**src/rtl/uart_tx_arbiter.sv**
```systemverilog
`timescale 1ns/1ps
// Round-robin arbiter sharing one uart_tx between NUM_CLIENTS byte producers; grant locked per message.
// Latency: req in IDLE -> ack next cycle -> tx_valid the cycle after. Backpressure: SEND waits on i_tx_busy.
module uart_tx_arbiter #(
  parameter int NUM_CLIENTS  = 4,
  parameter int DATA_BITS    = 8,
  parameter int MAX_BURST    = 16,
  parameter int HOLD_TIMEOUT = 1024
) (
  input  logic                             clk,
  input  logic                             n_rst,
  input  logic [NUM_CLIENTS-1:0]           i_req,
  input  logic [NUM_CLIENTS-1:0]           i_last,
  input  logic [NUM_CLIENTS*DATA_BITS-1:0] i_data,
  output logic [NUM_CLIENTS-1:0]           o_ack,
  output logic [NUM_CLIENTS-1:0]           o_grant,
  output logic                             o_active,
  output logic                             o_tx_valid,
  output logic [DATA_BITS-1:0]             o_tx_data,
  input  logic                             i_tx_busy
);

  localparam int PW = $clog2(NUM_CLIENTS);
  localparam int BW = (MAX_BURST > 0) ? $clog2(MAX_BURST + 1) : 1;
  localparam int HW = (HOLD_TIMEOUT > 0) ? $clog2(HOLD_TIMEOUT + 1) : 1;
  localparam logic [BW-1:0] BURST_MAX = BW'(MAX_BURST);
  localparam logic [HW-1:0] HOLD_LAST = HW'((HOLD_TIMEOUT > 0) ? HOLD_TIMEOUT - 1 : 0);
  localparam logic [PW-1:0] PTR_RST   = PW'(NUM_CLIENTS - 1);

  typedef enum logic [2:0] {IDLE, LOAD, SEND, GAP, HOLD} state_t;

  state_t                 state_q, state_d;
  logic [PW-1:0]          gidx_q, gidx_d;
  logic [PW-1:0]          ptr_q, ptr_d;
  logic [DATA_BITS-1:0]   data_q, data_d;
  logic                   last_q, last_d;
  logic [BW-1:0]          burst_cnt_q, burst_cnt_d;
  logic [HW-1:0]          hold_cnt_q, hold_cnt_d;

  logic                   pick_vld;
  logic [PW-1:0]          pick_idx;
  logic [PW:0]            pick_sum;
  logic                   sel_req;
  logic                   sel_last;
  logic [DATA_BITS-1:0]   sel_data;
  logic                   rel;

  // Search starts one past the last owner, so the releasing client is lowest priority.
  always_comb begin
    pick_vld = 1'b0;
    pick_idx = '0;
    pick_sum = '0;
    for (int i = 1; i <= NUM_CLIENTS; i++) begin
      pick_sum = {1'b0, ptr_q} + (PW+1)'(i);
      if (pick_sum >= (PW+1)'(NUM_CLIENTS)) begin
        pick_sum = pick_sum - (PW+1)'(NUM_CLIENTS);
      end
      if (!pick_vld && i_req[pick_sum[PW-1:0]]) begin
        pick_vld = 1'b1;
        pick_idx = pick_sum[PW-1:0];
      end
    end
  end

  always_comb begin
    sel_req  = i_req[gidx_q];
    sel_last = i_last[gidx_q];
    sel_data = '0;
    for (int k = 0; k < NUM_CLIENTS; k++) begin
      if (gidx_q == PW'(k)) begin
        sel_data = i_data[k*DATA_BITS +: DATA_BITS];
      end
    end
  end

  always_ff @(posedge clk or negedge n_rst) begin
    if (!n_rst) begin
      state_q     <= IDLE;
      gidx_q      <= '0;
      ptr_q       <= PTR_RST;
      data_q      <= '0;
      last_q      <= 1'b0;
      burst_cnt_q <= '0;
      hold_cnt_q  <= '0;
    end else begin
      state_q     <= state_d;
      gidx_q      <= gidx_d;
      ptr_q       <= ptr_d;
      data_q      <= data_d;
      last_q      <= last_d;
      burst_cnt_q <= burst_cnt_d;
      hold_cnt_q  <= hold_cnt_d;
    end
  end

  always_comb begin
    state_d     = state_q;
    gidx_d      = gidx_q;
    ptr_d       = ptr_q;
    data_d      = data_q;
    last_d      = last_q;
    burst_cnt_d = burst_cnt_q;
    hold_cnt_d  = hold_cnt_q;
    rel         = 1'b0;
    case (state_q)
      IDLE: begin
        if (pick_vld) begin
          gidx_d  = pick_idx;
          state_d = LOAD;
        end
      end
      LOAD: begin
        if (sel_req) begin
          data_d  = sel_data;
          last_d  = sel_last;
          state_d = SEND;
          if (MAX_BURST != 0) begin
            burst_cnt_d = burst_cnt_q + BW'(1);
          end
        end else begin
          rel = 1'b1;
        end
      end
      SEND: begin
        if (!i_tx_busy) begin
          state_d = GAP;
        end
      end
      GAP: begin
        if (last_q || ((MAX_BURST != 0) && (burst_cnt_q == BURST_MAX))) begin
          rel = 1'b1;
        end else if (sel_req) begin
          state_d = LOAD;
        end else begin
          state_d    = HOLD;
          hold_cnt_d = '0;
        end
      end
      HOLD: begin
        if (sel_req) begin
          state_d    = LOAD;
          hold_cnt_d = '0;
        end else if (HOLD_TIMEOUT != 0) begin
          if (hold_cnt_q == HOLD_LAST) begin
            rel = 1'b1;
          end else begin
            hold_cnt_d = hold_cnt_q + HW'(1);
          end
        end
      end
      default: state_d = IDLE;
    endcase
    if (rel) begin
      ptr_d       = gidx_q;
      burst_cnt_d = '0;
      hold_cnt_d  = '0;
      state_d     = IDLE;
    end
  end

  always_comb begin
    o_active   = (state_q != IDLE);
    o_tx_valid = (state_q == SEND);
    o_grant    = '0;
    o_ack      = '0;
    if (state_q != IDLE) begin
      o_grant = NUM_CLIENTS'(1) << gidx_q;
    end
    if ((state_q == LOAD) && sel_req) begin
      o_ack = NUM_CLIENTS'(1) << gidx_q;
    end
  end

  assign o_tx_data = data_q;

endmodule

```
**config.mk**
```make
export PLATFORM = asap7
export DESIGN_NAME = uart_tx_arbiter
export DESIGN_NICKNAME = d
export VERILOG_FILES = /design/src/rtl/uart_tx_arbiter.sv
export SDC_FILE = /design/constraint.sdc
export NUM_CORES = 1
export LEC_CHECK = 0
export BUFFER_PORTS_ARGS = -buffer_cell BUFx2_ASAP7_75t_R
export CAP_MARGIN = 20
export CORE_ASPECT_RATIO = 1.25
export CORE_UTILIZATION = 59
export CORNER = BC
export DETAILED_ROUTE_END_ITERATION = 8
export PLACE_DENSITY_LB_ADDON = 0.15
export SYNTH_ARGS = -nofsm -noshare
export SYNTH_HDL_FRONTEND = slang
export SYNTH_SLANG_ARGS = --single-unit
```
**constraint.sdc**
```tcl
# times in ps, capacitances in fF
create_clock -name clk -period 310 [get_ports clk]
set_input_delay 62 -clock clk [delete_from_list [all_inputs] [get_ports clk]]
set_output_delay 62 -clock clk [all_outputs]
set_load 1 [all_outputs]
```
After elaboration in Yosys (flattened, before gate mapping)
Index checks and enable logic that the tools add are counted.
{"block": "word_totals", "word_cells": 114, "output_inout_bits": 18, "regBits": 32}
{"block": "op_classes", "n_addsub": 10, "mux": 52, "shifts": 1, "n_eq_ne": 16, "reduce_logical": 19, "n_lt_le_gt_ge": 9}
{"cell": "2-to-1 mux 11 bit", "count": 5}
{"cell": "2-to-1 mux 8 bit", "count": 4}
{"cell": "one-hot mux 11 bit (2 select lines)", "count": 1}
{"cell": "2-to-1 mux 3 bit", "count": 7}
{"cell": "2-to-1 mux 2 bit", "count": 8}
{"cell": "< comparator 2 x 3 -> 1 bit (second input constant)", "count": 5}
{"cell": "2-to-1 mux 5 bit", "count": 3}
{"cell": "inequality test 3 bit (second input constant)", "count": 5}
{"cell": "one-hot mux 3 bit (5 select lines)", "count": 1}
{"cell": "2-to-1 mux 1 bit", "count": 14}
{"cell": "binary-select mux 1 bit (select 2 bit)", "count": 6}
{"cell": ">= comparator 3 bit (second input constant)", "count": 4}
{"cell": "adder 11 x 1 -> 11 bit (second input constant)", "count": 1}
{"cell": "equality test 11 x 10 -> 1 bit (second input constant)", "count": 1}
{"cell": "2-to-1 mux 4 bit", "count": 2}
{"cell": "subtractor 2 x 1 -> 2 bit (second input constant)", "count": 4}
{"cell": "adder 2 x 2 -> 3 bit (second input constant)", "count": 2}
{"cell": "equality test 3 x 2 -> 1 bit (second input constant)", "count": 2}
{"cell": "AND reduction 2 bit", "count": 3}
{"cell": "nonzero test 3 bit", "count": 2}
{"cell": "adder 5 x 1 -> 5 bit (second input constant)", "count": 1}
{"cell": "equality test 5 bit (second input constant)", "count": 1}
{"cell": "AND reduction 5 bit", "count": 1}
{"cell": "equality test 2 bit (second input constant)", "count": 2}
{"cell": "16 further kinds", "count": 22}

Logic depth before layout (Yosys ltp)
{"block": "logic_depth", "depth_word": 18, "mapped_depth": 8, "mapped_depth_nobuf": 5}

Worst setup path before layout
OpenSTA, ideal clock, no wires.
{"block": "synth_timing", "path_kind": "in2out", "start": "input port i_req[3]", "end": "output port o_ack[3]", "path_stages": 5, "n_path_buf": 2, "slack_ps": 73.7, "t_arrival_ps": 174.3, "path_cell_list": "BUFx2 > AOI211x1 > OR3x1 > BUFx2 > NOR2x1"}
{"block": "synth_between", "elab_chain_cells": 4}
{"element": "start: declaration", "line": "12", "text": "input logic [NUM_CLIENTS-1:0] i_req,"}
{"element": "binary-select mux 1 bit (select 2 bit)", "line": "66", "text": "sel_req = i_req[gidx_q];"}
{"element": "2-to-1 mux 1 bit (not written as such)", "line": "66"}
{"element": "logical AND 1 bit", "line": "169", "text": "if ((state_q == LOAD) && sel_req) begin"}
{"element": "2-to-1 mux 4 bit", "line": "169"}
{"element": "end: declaration", "line": "15", "text": "output logic [NUM_CLIENTS-1:0] o_ack,"}
Every way passes these cells. The select of a mux whose other input is x is not followed.

Worst setup path after layout
{"block": "layout_timing", "start": "register gidx_q[1]", "end": "output port o_ack[1]"}
{"block": "layout_between", "elab_chain_cells": 4}
{"element": "start: declaration", "line": "33", "text": "logic [PW-1:0] gidx_q, gidx_d;"}
{"element": "start signal: assignment", "line": "87", "text": "gidx_q <= gidx_d;"}
{"element": "binary-select mux 1 bit (select 2 bit)", "line": "66"}
{"element": "2-to-1 mux 1 bit (not written as such)", "line": "66"}
{"element": "logical AND 1 bit", "line": "169"}
{"element": "2-to-1 mux 4 bit *", "line": "169"}
Mark *: on every way between the ends. The rest lies on a longest branch, timed or not. The select of a mux whose other input is x is not followed.

==> run summary <==
The run finished with clean final reports. The floorplan step defined a die boundary enclosing 91.7 um2. The endpoint arrival time on the critical path came out at 232 ps. Once detailed placement completed, the half-perimeter wirelength came to 497 um.

The DRC violation count after routing is 0. The number of instances in the placed design is 410. The first global-routing pass estimated 1070 um of wire. For this run, the top clock speed supported by timing is 3400 MHz. The worst setup path is launched from a flop. The routed length per placed instance came out at 1.54 um. The post-detailed-route via-to-cell ratio is 6.26. The final count of hold timing violations was 0. The die height is 10.5 um. The flop and latch count out of synthesis came out at 32. The number of instances resized during post-cts repair is 0. The total global routing overflow came out at 0. For the final routed database, the setup TNS stands at 0 ps. The largest stage delay on the critical path came out at 51 ps. STA classifies the critical path endpoint as an output port. The total power divided by cell area is 22700 nW/um2. The wire length on M2 is 221 um. The leakage power is 20.9 nW. In this run the deepest clock path goes through 2 buffers.

The post-synth design cell area is 33.8 um2. The worst-margin pin slew came out at 115 ps. The minimum hold slack is 36.6 ps.

The total count of max-transition violations in the final report came to 0. The detailed-route via count came out at 2610. The synthesized instance count came out at 270.

The clock latency of the later-clocked register in the worst-skew pair came out at 37 ps. The number of sinks on the clock net is 32. The signal on the critical path passes through INVx1, AOI211x1, OR3x1, BUFx3, NOR2x1, BUFx2. The number of buffers inserted by hold repair at cts is 0.

Setup repair after global routing left no endpoint under its margin. The number of setup buffers added after CTS came out at 0. The maximum number of pins on one net before global-route repair came out at 38.

The share of the clock period used by the worst path came out at 94.9%. The critical path contains buffers and inverters numbering 3 combined. The overall global routing resource usage is 8.92%. In this run the tightest slew margin relative to its limit is 64.0%. Of all nets on the critical path, the largest fanout is 11. The core occupancy in the finished layout came out at 73.1%. The number of detailed-route iterations in the first pass is 2. STA puts the critical path data required time at 248 ps. The placer's final routability congestion estimate is 0.549. For this run, the number of Yosys warnings is 1. The number of clock buffers added by TritonCTS is 5. The number of nets in the layout is 398. The netlist uses 31 different library cells.

The initialized floorplan defines 31 standard-cell rows. The fraction of the yosys area taken by sequential cells is 35.9%. The post-layout instance count excluding filler cells is 417. The M4 layer wire length in the routed design is 91 um.

The starting density of the core is 60.3%. The top-level port count came out at 61. The count of port buffers added during placement came out at 60. The maximum VDD drop came out at 5.20 mV. Summing all multi-input logic gate instances after layout gives 18.4 um2. The count of antenna diodes in the layout came out at 0. The detailed-routed wire length on M3 is 302 um. The critical path in this run is classified as reg2out. The sequential cell area is 12.1 um2.

Among all stages on the critical path, the largest delay is contributed by DFFASRHQNx1_ASAP7_75t_R. Grouping stages by cell kind, the critical path spends the most delay in buffers and inverters. TritonCTS built the clock tree.

A synthesized cell averages 0.125 um2. The core region area came out at 56.0 um2. The number of global-route vias before repair came out at 2485. The H-tree depth is 2. After filler insertion, the fill cell instance count of the layout stands at 324. The horizontal die dimension is 8.77 um. The post-route antenna net violation count came out at 0. The DRC marker count from the first detailed-route iteration is 27. The post-route minimum period came out at 294 ps. The worst hold path belongs to the class in2async.

The clock-pin slew reported for the worst setup and hold paths after clock tree synthesis came out at 22 ps. The area growth from synthesis to layout is 21.2%. The worst clock skew came out at 3.18 ps.

The share of final-layout standard cells stronger than drive strength 1 came out at 36.1%. Leaving out fill and tap cells, the most frequent cell in the layout is BUFx2_ASAP7_75t_R. The cell at the root of the clock tree is BUFx2_ASAP7_75t_R. The top cell types in the final layout, fill and taps aside, are BUFx2_ASAP7_75t_R, INVx1_ASAP7_75t_R, DFFASRHQNx1_ASAP7_75t_R, TIEHIx1_ASAP7_75t_R, NAND2x1_ASAP7_75t_R. The routed wire length came out at 643 um. The number of setup violations in the final report came out at 0. Across the run, the number of max-cap violations was 0.
[sequential cells by signal, summed over array words and instances (netlist names)]
register     flops
burst_cnt_q      5
state_q          3
o_tx_data        8
ptr_q            2
hold_cnt_q      11
last_q           1
gidx_q           2
[where the power goes]
part           switching [mW]  total [mW]  internal (mW)
combinational           0.294       0.573          0.278
clock                  0.0520      0.0995         0.0475
sequential             0.0542       0.256          0.202
total                   0.401       0.929          0.528
[cells in the mapped netlist]
library cell             instances  area (um2)
OA21x2_ASAP7_75t_R              10        1.02
OR4x1_ASAP7_75t_R                2       0.204
AND2x2_ASAP7_75t_R               9       0.787
AOI211x1_ASAP7_75t_R             4       0.700
DFFASRHQNx1_ASAP7_75t_R         32        12.1
OR2x2_ASAP7_75t_R               11       0.962
BUFx6f_ASAP7_75t_R               2       0.292
AND4x1_ASAP7_75t_R               1       0.102
NAND2x1_ASAP7_75t_R             30        2.62
BUFx2_ASAP7_75t_R               14        1.02
AOI221x1_ASAP7_75t_R             1       0.204
XOR2x2_ASAP7_75t_R               2       0.321
NOR3x1_ASAP7_75t_R               1       0.160
OA211x2_ASAP7_75t_R             17        1.98
INVx1_ASAP7_75t_R               42        1.84
OR5x1_ASAP7_75t_R                3       0.350
AO32x1_ASAP7_75t_R               1       0.117
OR3x1_ASAP7_75t_R               19        1.66
BUFx3_ASAP7_75t_R                1      0.0875
TIEHIx1_ASAP7_75t_R              1      0.0437
XNOR2x2_ASAP7_75t_R              2       0.321
AOI21x1_ASAP7_75t_R              2       0.233
NOR2x1_ASAP7_75t_R              10       0.875
AND3x1_ASAP7_75t_R              11       0.962
OR3x4_ASAP7_75t_R                3       0.394
AO211x2_ASAP7_75t_R              2       0.467
OAI22x1_ASAP7_75t_R              1       0.146
AND5x1_ASAP7_75t_R               1       0.117
OAI21x1_ASAP7_75t_R             18        2.10
AO21x1_ASAP7_75t_R              16        1.40
OA222x2_ASAP7_75t_R              1       0.175
[path summary, 6_finish.rpt]
check | start | endpoint | slack (ps) | depth (start not counted)
min reg2reg | o_tx_data[4] | o_tx_data[4] | 38 | 1
max | gidx_q[1] | o_ack[1] | 16 | 6
max reg2reg | hold_cnt_q[0] | hold_cnt_q[8] | 56 | 5
min in group clk | o_tx_data[4] | o_tx_data[4] | 38 | 1
min | n_rst | o_tx_data[2] | 37 | 1
max in group asynchronous | n_rst | ptr_q[0] | 219 | 1
[stage by stage]
stage	worst slack, ps	power [mW]	instance area, um2
finish	15.7	0.929	41.0
global route	3.98	0.962	41.0
CTS	15.6	0.928	41.0
detailed placement	54.6	0.831	40.3
global placement	56.1	0.827	40.3
floorplan	73.7	0.750	35.2
[per-layer routing]
layer / part of all wire, % / vias up / global-route usage [%]
M4: 14 / 32 / 5.51
M3: 47 / 173 / 17.2
M6: 0 / 0 / 0
M1: - / 1042 / -
M2: 34 / 1363 / 18.1
M5: 4.2 / 0 / 3.11
M7: 0 / - / 0
[worst register-to-register path: cells and delay by family (launching register included)]
kind               cells  stage delay (ps)
and+or+nand+nor        3              141
DFF                    1               60
AOI/OAI and AO/OA      2               49
[cell families after synthesis]
kind of cell / count (synthesis) / synth area share (%)
other: 1 / 0.129
flip-flops: 32 / 35.9
buffers and inverters: 59 / 9.58
AND/OR/NAND/NOR: 101 / 27.2
AO/OA/AOI/OAI: 73 / 25.3
XOR/XNOR: 4 / 1.90
[layout make-up]
class	count	share of cell area [%]
Clock buffer	7	1.64
Sequential cell	32	29.6
Tie cell	32	3.42
Tap cell	62	4.41
Multi-Input combinational cell	178	44.9
Timing Repair Buffer	64	11.5
Inverter	42	4.49
Note: power is estimated with default switching activity, not from simulation.
